[src/rtl/ir_command_receiver_if.sv]
// ----------------------------------------------------------------------------
// ir_command_receiver_if
// Groups the IR receiver line and the decoded-command outputs of the SIRC
// command receiver into one bundle.
//
// Signals:
//   ir_in          demodulated IR line, low = carrier burst (mark), high = space
//   command[11:0]  last valid decoded frame ([11:7] angle, [6:0] distance)
//   command_ready  one-cycle pulse, command is valid and new
//   frame_error    one-cycle pulse, a frame was aborted
//
// Modports:
//   master  the receiver itself (reads ir_in, drives the command outputs)
//   slave   the surrounding system (drives ir_in, consumes the command)
// ----------------------------------------------------------------------------
interface ir_command_receiver_if;
   logic        ir_in;
   logic [11:0] command;
   logic        command_ready;
   logic        frame_error;

   modport master (
      input  ir_in,
      output command,
      output command_ready,
      output frame_error
   );

   modport slave (
      output ir_in,
      input  command,
      input  command_ready,
      input  frame_error
   );
endinterface

[src/rtl/ir_command_receiver.sv]
// ----------------------------------------------------------------------------
// ir_command_receiver
// Decodes 12-bit SIRC remote-control frames from a demodulated IR receiver.
// A frame is a start mark of about 4U, then 12 bits, each a space of about U
// followed by a mark of U (bit 0) or 2U (bit 1). Bits arrive LSB first.
//
// Parameters:
//   UNIT_CYCLES  clock cycles per 600 us base unit U (16200 at 27 MHz)
//
// Ports:
//   clock   system clock, all state changes on its rising edge
//   reset   asynchronous, active-high reset
//   bus     ir_command_receiver_if.master
//             ir_in          raw asynchronous IR line (low = mark)
//             command        last valid 12-bit frame, held between frames
//             command_ready  one-cycle pulse when command is updated
//             frame_error    one-cycle pulse when a frame is aborted
// ----------------------------------------------------------------------------
module ir_command_receiver #(
   parameter int UNIT_CYCLES = 16200
) (
   input logic                   clock,
   input logic                   reset,
   ir_command_receiver_if.master bus
);

   // Timing windows, all in clock cycles, derived from U by integer division.
   localparam int START_MIN_I   = 3 * UNIT_CYCLES;
   localparam int START_MAX_I   = 5 * UNIT_CYCLES;
   localparam int BIT_MIN_I     = UNIT_CYCLES / 2;
   localparam int BIT_ONE_MIN_I = (3 * UNIT_CYCLES) / 2;
   localparam int BIT_MAX_I     = (5 * UNIT_CYCLES) / 2;
   localparam int SPACE_MAX_I   = 2 * UNIT_CYCLES;

   // The counter is wide enough that it can never saturate before the
   // longest legal interval (the start mark) has timed out.
   localparam int CNT_W = $clog2(START_MAX_I + 2) + 1;
   localparam int LEN_W = CNT_W + 1;

   localparam logic [LEN_W-1:0] START_MIN   = LEN_W'(START_MIN_I);
   localparam logic [LEN_W-1:0] START_MAX   = LEN_W'(START_MAX_I);
   localparam logic [LEN_W-1:0] BIT_MIN     = LEN_W'(BIT_MIN_I);
   localparam logic [LEN_W-1:0] BIT_ONE_MIN = LEN_W'(BIT_ONE_MIN_I);
   localparam logic [LEN_W-1:0] BIT_MAX     = LEN_W'(BIT_MAX_I);
   localparam logic [LEN_W-1:0] SPACE_MAX   = LEN_W'(SPACE_MAX_I);

   typedef enum logic [1:0] {
      IDLE,
      START_MARK,
      SPACE,
      BIT_MARK
   } state_t;

   state_t            state;
   logic              sync_meta;
   logic              ir_sync;
   logic              ir_prev;
   logic [1:0]        settle;
   logic [CNT_W-1:0]  count;
   logic [3:0]        bit_index;
   logic [11:0]       shift_reg;
   logic [11:0]       command_q;
   logic              ready_q;
   logic              error_q;

   logic              settled;
   logic              is_fall;
   logic              is_rise;
   logic [LEN_W-1:0]  edge_len;
   logic [LEN_W-1:0]  run_len;
   logic              bit_value;
   logic [11:0]       shifted;

   // The synchronizer and edge flops come out of reset at 1, which is not a
   // real observation of the line. Edges are trusted only once three genuine
   // samples have flowed through, so a line already low at reset release
   // cannot look like a fresh falling edge.
   assign settled  = (settle == 2'd3);
   assign is_fall  = settled & ir_prev & ~ir_sync;
   assign is_rise  = settled & ~ir_prev & ir_sync;

   // The counter is zeroed in the cycle of an edge and counts up afterwards,
   // so when the next edge arrives it holds (length - 1); while the level is
   // still running, the cycles seen so far including the current one is
   // count + 2.
   assign edge_len  = {1'b0, count} + LEN_W'(1);
   assign run_len   = {1'b0, count} + LEN_W'(2);
   assign bit_value = (edge_len >= BIT_ONE_MIN);
   assign shifted   = {bit_value, shift_reg[11:1]};

   assign bus.command       = command_q;
   assign bus.command_ready = ready_q;
   assign bus.frame_error   = error_q;

   // Synchronizer, interval counter and frame decoder. Every abort path
   // clears the partial frame and returns to IDLE without touching command,
   // so a broken frame never disturbs the last good one. The outputs are
   // registered pulses that default low each cycle.
   always_ff @(posedge clock or posedge reset) begin
      if (reset) begin
         state     <= IDLE;
         sync_meta <= 1'b1;
         ir_sync   <= 1'b1;
         ir_prev   <= 1'b1;
         settle    <= 2'd0;
         count     <= '0;
         bit_index <= 4'd0;
         shift_reg <= 12'h000;
         command_q <= 12'h000;
         ready_q   <= 1'b0;
         error_q   <= 1'b0;
      end else begin
         sync_meta <= bus.ir_in;
         ir_sync   <= sync_meta;
         ir_prev   <= ir_sync;

         if (!settled) begin
            settle <= settle + 2'd1;
         end

         if (ir_sync != ir_prev) begin
            count <= '0;
         end else if (count != '1) begin
            count <= count + CNT_W'(1);
         end

         ready_q <= 1'b0;
         error_q <= 1'b0;

         case (state)
            IDLE: begin
               if (is_fall) begin
                  state <= START_MARK;
               end
            end

            START_MARK: begin
               if (is_rise) begin
                  if (edge_len >= START_MIN && edge_len <= START_MAX) begin
                     state     <= SPACE;
                     bit_index <= 4'd0;
                     shift_reg <= 12'h000;
                  end else begin
                     error_q   <= 1'b1;
                     shift_reg <= 12'h000;
                     bit_index <= 4'd0;
                     state     <= IDLE;
                  end
               end else if (!ir_sync && run_len > START_MAX) begin
                  error_q   <= 1'b1;
                  shift_reg <= 12'h000;
                  bit_index <= 4'd0;
                  state     <= IDLE;
               end
            end

            SPACE: begin
               if (is_fall) begin
                  if (edge_len <= SPACE_MAX) begin
                     state <= BIT_MARK;
                  end else begin
                     error_q   <= 1'b1;
                     shift_reg <= 12'h000;
                     bit_index <= 4'd0;
                     state     <= IDLE;
                  end
               end else if (ir_sync && run_len > SPACE_MAX) begin
                  error_q   <= 1'b1;
                  shift_reg <= 12'h000;
                  bit_index <= 4'd0;
                  state     <= IDLE;
               end
            end

            BIT_MARK: begin
               if (is_rise) begin
                  if (edge_len < BIT_MIN) begin
                     error_q   <= 1'b1;
                     shift_reg <= 12'h000;
                     bit_index <= 4'd0;
                     state     <= IDLE;
                  end else if (bit_index == 4'd11) begin
                     command_q <= shifted;
                     ready_q   <= 1'b1;
                     shift_reg <= 12'h000;
                     bit_index <= 4'd0;
                     state     <= IDLE;
                  end else begin
                     shift_reg <= shifted;
                     bit_index <= bit_index + 4'd1;
                     state     <= SPACE;
                  end
               end else if (!ir_sync && run_len > BIT_MAX) begin
                  error_q   <= 1'b1;
                  shift_reg <= 12'h000;
                  bit_index <= 4'd0;
                  state     <= IDLE;
               end
            end

            default: begin
               state <= IDLE;
            end
         endcase
      end
   end

endmodule

[src/flat_wrapper.sv]
// flat-port wrapper written by rule: the top's interface ports become plain ports
module ir_command_receiver_flat 
#(
   parameter int UNIT_CYCLES = 16200
)
  (clock, reset, bus_ir_in, bus_command, bus_command_ready, bus_frame_error);
  ir_command_receiver_if bus_i ();
  input logic clock;
  input logic reset;
  input wire logic [$bits(bus_i.ir_in)-1:0] bus_ir_in;
  output wire logic [$bits(bus_i.command)-1:0] bus_command;
  output wire logic [$bits(bus_i.command_ready)-1:0] bus_command_ready;
  output wire logic [$bits(bus_i.frame_error)-1:0] bus_frame_error;
  assign bus_i.ir_in = bus_ir_in;
  assign bus_command = bus_i.command;
  assign bus_command_ready = bus_i.command_ready;
  assign bus_frame_error = bus_i.frame_error;
  ir_command_receiver #(.UNIT_CYCLES(UNIT_CYCLES)) u_core (.clock(clock), .reset(reset), .bus(bus_i));
endmodule
[config.mk]
export PLATFORM = ihp-sg13g2
export DESIGN_NAME = ir_command_receiver_flat
export DESIGN_NICKNAME = d
export VERILOG_FILES = /design/src/rtl/ir_command_receiver_if.sv /design/src/rtl/ir_command_receiver.sv /design/src/flat_wrapper.sv
export SDC_FILE = /design/constraint.sdc
export NUM_CORES = 1
export LEC_CHECK = 0
export BUFFER_PORTS_ARGS = -buffer_cell sg13g2_buf_1
export CAP_MARGIN = 20
export CORE_ASPECT_RATIO = 1.4
export CORE_UTILIZATION = 55
export DETAILED_ROUTE_END_ITERATION = 8
export PLACE_DENSITY = 0.78
export SYNTH_ARGS = -nofsm -noshare
export SYNTH_HDL_FRONTEND = slang
export SYNTH_SLANG_ARGS = --single-unit
[constraint.sdc]
create_clock -name clock -period 1.78 [get_ports clock]
set_input_delay 0.356 -clock clock [delete_from_list [all_inputs] [get_ports clock]]
set_output_delay 0.356 -clock clock [all_outputs]
set_load 0.02 [all_outputs]
[Yosys cells after proc, flatten, opt, wreduce, memory -nomap -nowiden]
Cells that the tools add are included.
Storage, ports and cells
  flip-flop bits (word level): 55
  input port bits: 3
  output and inout port bits: 14
  word-level logic and storage cells: 102
Cells by class
  $add $sub $neg: 5
  $lt $le $gt $ge: 8
  eq/ne operators: 12
  multiplexer cells: 48
  bitwise gates (word level): 7
  reduce and logical (&&, ||, !) cells: 11
Operator list (number)
  $mux 12: 9
  $mux 18: 2
  $mux 4: 9
  $pmux 12 s3: 1
  $mux 2: 11
  $add 18x1->19 const B: 1
  $add 18x2->19 const B: 1
  $ge 19x15->1 const B: 1
  $ge 19x16->1 const B: 1
  $gt 19x15->1 const B: 1
  $gt 19x16->1 const B: 1
  $gt 19x17->1 const B: 1
  $le 19x15->1 const B: 1
  $le 19x17->1 const B: 1
  $lt 19x13->1 const B: 1
  $add 18x1->18 const B: 1
  $ne 18x18->1 const B: 1
  $mux 1: 13
  $pmux 4 s3: 1
  $ne 3x1->1 const B: 3
  $pmux 2 s4: 1
  $reduce_and 4->1: 2
  $eq 2x2->1 const B: 3
  $reduce_and 5->1: 1
  other kinds (15): 23

[Longest topological paths before layout]
Gate-level depths: netlist (run 1).
  word-level depth: 6
  mapped depth: 11
  depth with buffers taken out: 7

[Worst setup path after synthesis (run 1)]
No wires, ideal clock.
  path kind: register to register
  start: register u_core.count[2]
  end: register u_core.command_q[0] (netlist: u_core.bus.command[0])
  library setup time: 0.119 ns
  arrival time: 1.541 ns
  required time: 1.661 ns
  setup slack: 0.120 ns
  cell stages (with the launch flop): 11
  path buffers: 3
  period minus slack after synthesis: 1.660 ns
  path through: dfrbpq_1 and4_1 and3_1 buf_2 xnor2_1 or4_2 a21oi_2 nand3_1 buf_4 buf_16 mux2_1
Between the ends
  longest elaborated chain between the ends: 4
RTL lines
  start, declared: line ir_command_receiver.sv:59  | logic [CNT_W-1:0] count;
  start signal, assigned: line ir_command_receiver.sv:124  | count <= count + CNT_W'(1);
  $add 18x1->19: line ir_command_receiver.sv:86  | assign edge_len = {1'b0, count} + LEN_W'(1);
  $lt 19x13->1: line ir_command_receiver.sv:177  | if (edge_len < BIT_MIN) begin
  $not 1->1 (no line)
  $reduce_and 4->1 (no line)
  end signal, assigned: line ir_command_receiver.sv:183  | command_q <= shifted;
  end, declared: line ir_command_receiver.sv:62  | logic [11:0] command_q;
Every way passes these cells.
A chain may end at the register's enable or synchronous reset.

[Final worst setup path (run 1)]
  start: register u_core.count[3]
  end: register u_core.bit_index[2]
Between the ends
  longest elaborated chain between the ends: 5
  elaborated cells between the ends (all ways): 18
  classes of those cells: add/sub: 2; order compare: 5; eq/ne: 4; mux: 3; reduce/logical: 4
RTL lines
  $add 18x1->19 or $add 18x2->19 (tied branches): line ir_command_receiver.sv:86, ir_command_receiver.sv:87
  $lt 19x13->1, or another cell as far along: line ir_command_receiver.sv:177
  $mux 4, or another cell as far along: line ir_command_receiver.sv:177
  $mux 4 or $ne 3x1->1 (tied branches)
  $pmux 4 s3 or $reduce_and 5->1 (tied branches)
  end signal, assigned: line ir_command_receiver.sv:190  | bit_index <= bit_index + 4'd1;
  end, declared: line ir_command_receiver.sv:60  | logic [3:0] bit_index;
Parallel ways exist; a longest one is shown, timed or not.

==> run metrics, run 1 <==
Area growth, synth to finish 9.41%; Hold Buf Count CTS 0; class of the most critical setup path flop to flop; antenna diode count 0; Well-Tap Cells 0; routed length per instance 23.9 um; maximum clock insertion buffer count 2; die outline area 18800 sq um; power density cells 355 nW/um^2; starting density of the core 57.0%; Worst Skew 0.0116 ns; WP data required 1.90 ns; crit path time final 1.65 ns; highest ir drop seen on vdd 2580 uV; Hold Path Depth 0; library cell used as clock root buffer sg13g2_buf_4; Post-Syn Instances 357; top-level port count 17; achievable clock frequency 605 MHz; data arrival time of the critical path 1.77 ns; average vias per placed instance 6.53; final HPWL from detailed placement 8330 um; r2r worst-path depth 11; library cell with the highest instance count after synthesis sg13g2_dfrbpq_1; outcome completed; cells taking the most area after synthesis sg13g2_dfrbpq_1 46%, sg13g2_o21ai_1 5.6%, sg13g2_a21oi_1 4.3%, sg13g2_nand2_1 3.9%, sg13g2_mux2_1 3.5%; relative slew slack 89.2%; Max H-tree Level 3; Pre-Repair DR Iteration Count 4; Detail Route Metal3 WL 3530 um; placed cell count 408; number of nets in the synthesized netlist 360; unrepaired setup endpoints after global routing false; Starting DRT DRC Count 255; proportion of synthesized chip area in sequential cells 46.4%; top cell type by total area after synthesis sg13g2_dfrbpq_1; Core Footprint 10000 sq um; post-synthesis cell area 5710 sq um; top fanout value on the critical path 7; final setup violation count 0; Routed Wire Length 10200 um; global-route wire length before repair 16600 um; cts bufs inserted 9; flop2flop setup slack 0.13 ns; Metal2 wire length 5720 um; hold wc startpoint u_core.sync_meta$_DFF_PP1_; via count of the first global-routing pass 2674; path category of the worst min-delay check flop to flop; RePlAce Congestion 0.501; Metal4 routed WL 974 um; Worst Setup End Kind flop; total number of vias 2790; fill cell count 520; fraction of layout instances using a drive strength above 1 7.03%; Synth top area share 46.4%; count of nets left with antenna violations after detail routing 0; clock tree from TritonCTS done; part of the cycle the worst path needs 92.9%; list of most frequent post-synthesis cells 54 x sg13g2_dfrbpq_1, 35 x sg13g2_o21ai_1, 31 x sg13g2_nand2_1, 27 x sg13g2_a21oi_1, 26 x sg13g2_inv_1; actual slew at the worst max-slew pin 0.270 ns; antenna violations before repair 0; Hold Slack 0.198 ns; Max Cap Violations 0; final hold viol count 0; startpoint type of the worst setup path flop; R2R Path End u_core.bit_index[2]$_DFFE_PP0P_; worst skew pair latency 0.24 ns; drc violations 0; largest net degree at the start of global routing 9; top sig layer Metal4; standby leakage power 261 nW; global-route usage over all layers 7.91%; Post-Layout Cell Count 427; Total Nets Final 430; Synth Area per Inst 16.0 sq um; number of port buffers 16; worst hold endpoint u_core.ir_sync$_DFF_PP1_; total clock sinks 54; max FFs per register 18; number of distinct standard cells referenced by the synthesized netlist 35; max-fanout violation count 0; R2R Path Start u_core.count[3]$_DFFE_PP0P_; setup tns final 0 ns; global route overflow 0; clock transition at the registers of the reported paths 0.05 ns; Top FF cell, synth sg13g2_dfrbpq_1; FP Rows 31; x dimension of the die 121 um; Die Ht 156 um; yosys warns 1; flop and latch count out of synthesis 54; Pins Over Slew Limit 0
## logic make-up (layout without fill, tap and decap cells)
logic type	count (synthesis)	after routing	synth area share, %
AO/OA/AOI/OAI	80	80	14.1
flip-flops	54	54	46.4
AND/OR/NAND/NOR	149	149	24.7
buffers and inverters	46	116	6.71
XOR/XNOR	14	14	3.56
multiplexers	14	14	4.55
## worst max-delay path by stage
stage / start / to / slack (ns) / depth (start not counted)
global route: u_core.count[1]$_DFFE_PP0P_ / u_core.bus.command[11]$_DFFE_PP0P_ / 0.0006 / 8
detailed placement: u_core.count[6]$_DFFE_PP0P_ / u_core.bus.frame_error$_DFF_PP0_ / 0.06 / 8
floorplan: u_core.count[2]$_DFFE_PP0P_ / u_core.bus.command[0]$_DFFE_PP0P_ / 0.12 / 10
global placement: u_core.count[11]$_DFFE_PP0P_ / u_core.bus.command[11]$_DFFE_PP0P_ / 0.11 / 8
CTS: u_core.count[2]$_DFFE_PP0P_ / u_core.bus.frame_error$_DFF_PP0_ / 0.05 / 7
finish: u_core.count[3]$_DFFE_PP0P_ / u_core.bit_index[2]$_DFFE_PP0P_ / 0.13 / 11
## power breakdown
| part | internal, W | switching [W] |
|---|---|---|
| sequential | 0.00165 | 0.0000167 |
| combinational | 0.0000438 | 0.0000737 |
| clock | 0.000190 | 0.000246 |
| total | 0.00188 | 0.000336 |
## critical path, stage by stage, from the launching register on
cell and delay (ns):
sg13g2_dfrbpq_1 0.19, sg13g2_buf_2 0.11, sg13g2_nand4_1 0.20, sg13g2_buf_1 0.12
sg13g2_buf_1 0.11, sg13g2_nor2_1 0.09, sg13g2_mux2_1 0.11, sg13g2_or4_2 0.11
sg13g2_a21oi_2 0.07, sg13g2_buf_1 0.13, sg13g2_a221oi_1 0.23, sg13g2_o21ai_1 0.08
## routing by layer
layer / global-route usage, % / vias to the layer above
Metal1: - / 1444
Metal2: 22.2 / 1233
Metal3: 9.94 / 113
Metal4: 0.883 / 0
Metal5: 0 / -
## layout by cell type (no fill, tap or decap), types with 4 or more instances in the layout
master	n
sg13g2_buf_4	10
sg13g2_o21ai_1	35
sg13g2_nor3_1	12
sg13g2_or2_1	7
sg13g2_inv_1	28
sg13g2_a221oi_1	7
sg13g2_and2_1	9
sg13g2_mux2_1	11
sg13g2_nand2b_1	7
sg13g2_nor4_1	11
sg13g2_nor2_1	21
sg13g2_a21oi_1	27
sg13g2_xor2_1	5
sg13g2_nand3_1	8
sg13g2_nand4_1	14
sg13g2_buf_2	4
sg13g2_nor2b_1	7
sg13g2_and3_1	6
sg13g2_dfrbpq_1	53
sg13g2_a21o_1	6
sg13g2_buf_1	72
sg13g2_xnor2_1	9
sg13g2_nand2_1	31
sg13g2_and4_1	5
## through the flow
step / area (sq um) / total power (W) / utilization, % / setup slack [ns]
finish: 6240 / 0.00222 / 62.4 / 0.127
global placement: 6020 / 0.00180 / 60.1 / 0.111
CTS: 6160 / 0.00223 / 61.5 / 0.0495
floorplan: 5710 / 0.00177 / - / 0.120
global route: 6240 / 0.00229 / 62.4 / 0.000618
detailed placement: 6020 / 0.00180 / 60.1 / 0.0605
## repair_timing
action                     in CTS  in global routing
setup endpoints to repair       0                 25
resized for setup               0                  6
setup buffers                   0                  8
## layout make-up
type	count	area [sq um]	area share (%)
Multi-Input combinational cell	257	2690	43.1
Sequential cell	54	2650	42.4
Timing Repair Buffer	79	621	9.94
Inverter	26	142	2.27
Clock buffer	9	131	2.09
Clock inverter	2	10.9	0.174
Note: power is estimated with default switching activity, not from simulation.
==> run 2: changes to the inputs <==
==> constraint.sdc (replaced) <==
create_clock -name clock -period 1.78 [get_ports clock]
set_input_delay 0.089 -clock clock [delete_from_list [all_inputs] [get_ports clock]]
set_output_delay 0.089 -clock clock [all_outputs]
set_load 0.02 [all_outputs]
==> run metrics, run 2 (same netlist as run 1, synthesis figures left out) <==
relative slew slack 88.6%; Core Footprint 10000 sq um; Design Power 0.00222 W; highest ir drop seen on vdd 5050 uV; WP data required 1.89 ns; Internal 0.00188 W; top fanout value on the critical path 6; achievable clock frequency 592 MHz; Die Ht 156 um; Routed Wire Length 10400 um; worst skew pair latency 0.24 ns; Total Nets Final 431; number of port buffers 16; FP Rows 31; max FFs per register 18; largest net degree at the start of global routing 9; final setup violation count 0; outcome completed; global-route wire length before repair 16700 um; Switching Share 15.5%; Well-Tap Cells 0; global-route usage over all layers 7.89%; total number of vias 2839; RePlAce Congestion 0.487; routed length per instance 24.2 um; max-fanout violation count 0; data arrival time of the critical path 1.80 ns; Pins Over Slew Limit 0; final hold viol count 0; clock tree from TritonCTS done; final HPWL from detailed placement 8170 um; startpoint type of the worst setup path flop; combinational power share 5.1%; standby leakage power 263 nW; library cell used as clock root buffer sg13g2_buf_4; clock transition at the registers of the reported paths 0.05 ns; sequential cell fraction of total power 74.9%; die outline area 18800 sq um; Pre-Repair DR Iteration Count 4; part of the cycle the worst path needs 94.8%; fraction of layout instances using a drive strength above 1 7.71%; global route overflow 0; count of nets left with antenna violations after detail routing 0; x dimension of the die 121 um; maximum clock insertion buffer count 2; drc violations 0; R2R Path Start u_core.count[8]$_DFFE_PP0P_; crit path time final 1.69 ns; Post-Layout Cell Count 428; antenna diode count 0; most frequent cells in the layout 70 x sg13g2_buf_1, 51 x sg13g2_dfrbpq_1, 35 x sg13g2_o21ai_1, 31 x sg13g2_nand2_1, 28 x sg13g2_inv_1; Worst Setup End Kind flop; placed cell count 405; starting density of the core 57.0%; share of total power in the clock network 20.0%; Worst Skew 0.0113 ns; class of the most critical setup path flop to flop; actual slew at the worst max-slew pin 0.286 ns; switching pwr 0.000344 W; top-level port count 17; power density cells 356 nW/um^2; Max H-tree Level 3; Max Cap Violations 0; total clock sinks 54; Starting DRT DRC Count 287; Hold Slack 0.176 ns; most common library cell in the layout ignoring fill and taps sg13g2_buf_1; worst setup path start u_core.count[8]$_DFFE_PP0P_; via count of the first global-routing pass 2688; path category of the worst min-delay check input port to asynchronous set/reset pin; cts bufs inserted 9; average vias per placed instance 6.63; antenna violations before repair 0; Area growth, synth to finish 9.60%
## run 2: path summary, 6_finish.rpt
| kind | cells after the start | slack [ns] | endpoint |
|---|---|---|---|
| min in group clock | 0 | 0.20 | u_core.ir_sync$_DFF_PP1_ |
| worst min register to register | 0 | 0.20 | u_core.ir_sync$_DFF_PP1_ |
| max in group asynchronous | 4 | 1.14 | u_core.ir_prev$_DFF_PP1_ |
| worst min-delay path | 2 | 0.18 | u_core.count[6]$_DFFE_PP0P_ |
| worst max register to register | 8 | 0.09 | u_core.bus.command[6]$_DFFE_PP0P_ |
| worst max-delay path | 8 | 0.09 | u_core.bus.command[6]$_DFFE_PP0P_ |
## run 2: area by class of cell
| cell class | count | area (sq um) |
|---|---|---|
| fill | 522 | 3760 |
| multi-input combinational | 257 | 2690 |
| sequential | 54 | 2650 |
| timing repair buffer | 80 | 631 |
| inverter | 26 | 142 |
| clock buffer | 9 | 131 |
| clock inverter | 2 | 10.9 |
## run 2: worst max-delay path, stage by stage (launching register included)
cell and delay (ns):
sg13g2_dfrbpq_1 0.25, sg13g2_and4_1 0.20, sg13g2_and3_1 0.17, sg13g2_xnor2_1 0.13, sg13g2_or4_2 0.28, sg13g2_a21oi_2 0.09, sg13g2_nand3_1 0.15, sg13g2_buf_1 0.14
sg13g2_mux2_2 0.15
## run 2: per-stage QoR
stage | TNS (ns) | worst slack (ns) | utilization [%] | area, sq um
2_1_floorplan | 0 | 0.120 | - | 5710
3_3_place_gp | 0 | 0.0810 | 59.7 | 5980
3_5_place_dp | 0 | 0.0321 | 59.7 | 5980
4_1_cts | 0 | 0.0181 | 61.3 | 6140
5_1_grt | -0.0722 | -0.0186 | 62.5 | 6250
6_report | 0 | 0.0920 | 62.5 | 6250
## run 2: per-layer routing
metal | routed length, um | vias to the layer above | GRT usage, %
Metal5 | 5 | - | 0
Metal1 | - | 1439 | -
Metal3 | 3700 | 143 | 10.1
Metal4 | 1160 | 2 | 0.957
Metal2 | 5490 | 1255 | 21.8
## run 2: what timing repair did
action	in CTS	in global routing
hold buffers	1	0
setup buffers	0	11
endpoints found under the setup margin	0	26
endpoints found under the hold margin	1	0
gates resized for setup	0	9
## run 2: power by group through the flow
stage / Sequential, W / Combinational [W] / Clock (W)
floorplan: 0.00168 / 0.0000880 / 0
global placement: 0.00169 / 0.000109 / 0
detailed placement: 0.00169 / 0.000111 / 0
CTS: 0.00166 / 0.000113 / 0.000462
global route: 0.00166 / 0.000127 / 0.000498
finish: 0.00167 / 0.000113 / 0.000446
==> run 3: changes to the inputs <==
ABC_AREA = 1   (was unset)
SETUP_SLACK_MARGIN = 0.3   (was unset)
==> run metrics, run 3 <==
outcome finished, violations left; violations in the final reports negative setup slack; Max Cap Violations 0; global-route usage over all layers 8.52%; starting density of the core 56.5%; Place WS -0.0587 ns; placed cell count 479; yosys warns 1; power density cells 406 nW/um^2; Routed Wire Length 11900 um; library cell with the highest instance count after synthesis sg13g2_nand2_1; R2R Path End u_core.bit_index[2]$_DFFE_PP0P_; cts bufs inserted 9; WP data required 1.89 ns; final hold viol count 0; via count of the first global-routing pass 3047; r2r worst-path depth 20; fill cell count 501; data arrival time of the critical path 1.94 ns; R2R Path Start u_core.count[2]$_DFFE_PP0P_; maximum clock insertion buffer count 2; part of the cycle the worst path needs 103%; top-level port count 17; Synth Area per Inst 14.2 sq um; library cell used as clock root buffer sg13g2_buf_4; total clock sinks 54; number of port buffers 16; startpoint type of the worst setup path flop; Total Nets Final 546; relative slew slack 90.7%; antenna diode count 0; Synth top area share 44.3%; Post-Syn Instances 420; worst setup path start u_core.count[2]$_DFFE_PP0P_; capturing instance or port of the critical path u_core.bit_index[2]$_DFFE_PP0P_; drc violations 0; highest ir drop seen on vdd 6740 uV; Metal2 wire length 6980 um; actual slew at the worst max-slew pin 0.233 ns; flop and latch count out of synthesis 54; most common library cell in the layout ignoring fill and taps sg13g2_buf_1; Die Ht 158 um; Metal4 routed WL 1020 um; Area growth, synth to finish 20.3%; Pre-Repair DR Iteration Count 5; Top FF cell, synth sg13g2_dfrbpq_1; Pins Over Slew Limit 0; clock tree from TritonCTS done; flop2flop setup slack -0.05 ns; cells taking the most area after synthesis sg13g2_dfrbpq_1 44%, sg13g2_nand2_1 12%, sg13g2_nand3_1 6.8%, sg13g2_nand2_2 6.4%, sg13g2_nor2_1 4.4%; most frequent cells in the layout 100 x sg13g2_buf_1, 76 x sg13g2_nand2_1, 56 x sg13g2_nand2_2, 46 x sg13g2_dfrbpq_1, 45 x sg13g2_nand3_1; global-route wire length before repair 18900 um; clock transition at the registers of the reported paths 0.05 ns; RePlAce Congestion 0.470; Post-Layout Cell Count 543; unrepaired setup endpoints after global routing true; proportion of synthesized chip area in sequential cells 44.3%; Detail Route Metal3 WL 3860 um; largest net degree at the start of global routing 9; final non-filler cell area 7190 sq um; die outline area 19500 sq um; count of nets left with antenna violations after detail routing 0; standby leakage power 256 nW; x dimension of the die 123 um; final worst slack -0.0500 ns; Design Power 0.00292 W; Worst Setup End Kind flop; max FFs per register 18; Hold Slack 0.189 ns; Max H-tree Level 3; FP Rows 32; antenna violations before repair 0; path category of the worst min-delay check input port to asynchronous set/reset pin; top cell type by total area after synthesis sg13g2_dfrbpq_1; Well-Tap Cells 0; crit path time final 1.83 ns; fraction of layout instances using a drive strength above 1 24.9%; class of the most critical setup path flop to flop; final HPWL from detailed placement 8370 um; worst skew pair latency 0.23 ns; Core Footprint 10600 sq um; DP Area 6360 sq um; post-synthesis cell area 5970 sq um; Worst Skew 0.00575 ns; average vias per placed instance 6.10; total number of vias 3311; routed length per instance 21.8 um; number of distinct standard cells referenced by the synthesized netlist 27; achievable clock frequency 546 MHz; Starting DRT DRC Count 328; list of most frequent post-synthesis cells 97 x sg13g2_nand2_1, 54 x sg13g2_dfrbpq_1, 45 x sg13g2_nand3_1, 36 x sg13g2_inv_1, 36 x sg13g2_nor2_1; top fanout value on the critical path 5; global route overflow 0; final setup violation count 29; number of nets in the synthesized netlist 423; max-fanout violation count 0
[run 3: cell count changes in the layout (fill, tap and decap cells not counted), sizes merged, moves of 7 or more]
cell,before,now
or2,8,0
nand3,8,45
a21oi,30,19
and2,9,0
o21ai,35,23
nor2,22,47
nand2,31,132
nand4,14,4
a221oi,7,0
buf,88,130
nor4,14,0
inv,28,41
[run 3: per-layer routing]
metal	vias to the layer above	GRT usage, %	share of wire, %
Metal4	0	0.677	8.6
Metal1	1643	-	-
Metal2	1500	26.7	59
Metal5	-	0	0
Metal3	168	9.51	33
[run 3: worst min-delay path by stage]
stage          cells past startpoint  slack (ns)                        from                           to
6_report                           2        0.19                       reset  u_core.count[5]$_DFFE_PP0P_
5_1_grt                            2        0.17                       reset  u_core.count[5]$_DFFE_PP0P_
3_3_place_gp                       0        0.19  u_core.sync_meta$_DFF_PP1_     u_core.ir_sync$_DFF_PP1_
3_5_place_dp                       0        0.19  u_core.sync_meta$_DFF_PP1_     u_core.ir_sync$_DFF_PP1_
4_1_cts                            2        0.19                       reset  u_core.count[5]$_DFFE_PP0P_
2_1_floorplan                      1        0.14                   bus_ir_in   u_core.sync_meta$_DFF_PP1_
[run 3: repair_timing]
action,in CTS,in global routing
endpoints found under the hold margin,1,0
pin swaps,32,27
gates resized for setup,33,30
setup buffers,40,12
hold buffers,1,0
setup endpoints to repair,32,47
[run 3: area by class of cell]
type                       instances  area [sq um]  share of cell area [%]
timing repair buffer             122          1090                    15.1
inverter                          39           234                    3.26
clock inverter                     2          10.9                   0.151
sequential                        54          2660                    37.0
clock buffer                       9           131                    1.82
multi-input combinational        317          3070                    42.7
[run 3: logic make-up (layout without fill, tap and decap cells)]
logic type | count (synthesis) | count (layout) | synth area share [%]
compound gates | 43 | 43 | 6.74
xor+xnor | 10 | 10 | 2.43
buf+inv | 49 | 172 | 6.83
flops | 54 | 54 | 44.3
mux | 11 | 11 | 3.34
simple gates | 253 | 253 | 36.4
[run 3: where the power goes]
group          switching (W)  internal [W]
sequential         0.0000457       0.00172
clock               0.000259      0.000190
combinational       0.000383      0.000320
total               0.000688       0.00223
[run 3: worst max-delay path: stages (launching register included)]
cell             delay [ns]
sg13g2_dfrbpq_2        0.20
sg13g2_buf_1           0.07
sg13g2_nand3_1         0.16
sg13g2_nor2_2          0.12
sg13g2_buf_1           0.09
sg13g2_nand2_1         0.05
sg13g2_nand2_1         0.07
sg13g2_nand3_1         0.10
sg13g2_nand2_1         0.08
sg13g2_nor2_2          0.06
sg13g2_nand2_1         0.06
sg13g2_nand2_1         0.06
sg13g2_nand2_1         0.05
sg13g2_nand2_2         0.07
sg13g2_nand2_2         0.04
sg13g2_nand3_1         0.08
sg13g2_nand3_1         0.07
sg13g2_buf_4           0.12
sg13g2_buf_8           0.09
sg13g2_nand2_2         0.06
sg13g2_nand2_2         0.03
[run 3: per-stage QoR]
stage | setup TNS [ns] | util [%]
after floorplan | 0 | -
after global placement | -0.0340 | 60.2
after detailed placement | -0.697 | 60.2
after CTS | 0 | 66.0
after global routing | -5.14 | 68.0
final | -0.783 | 68.0
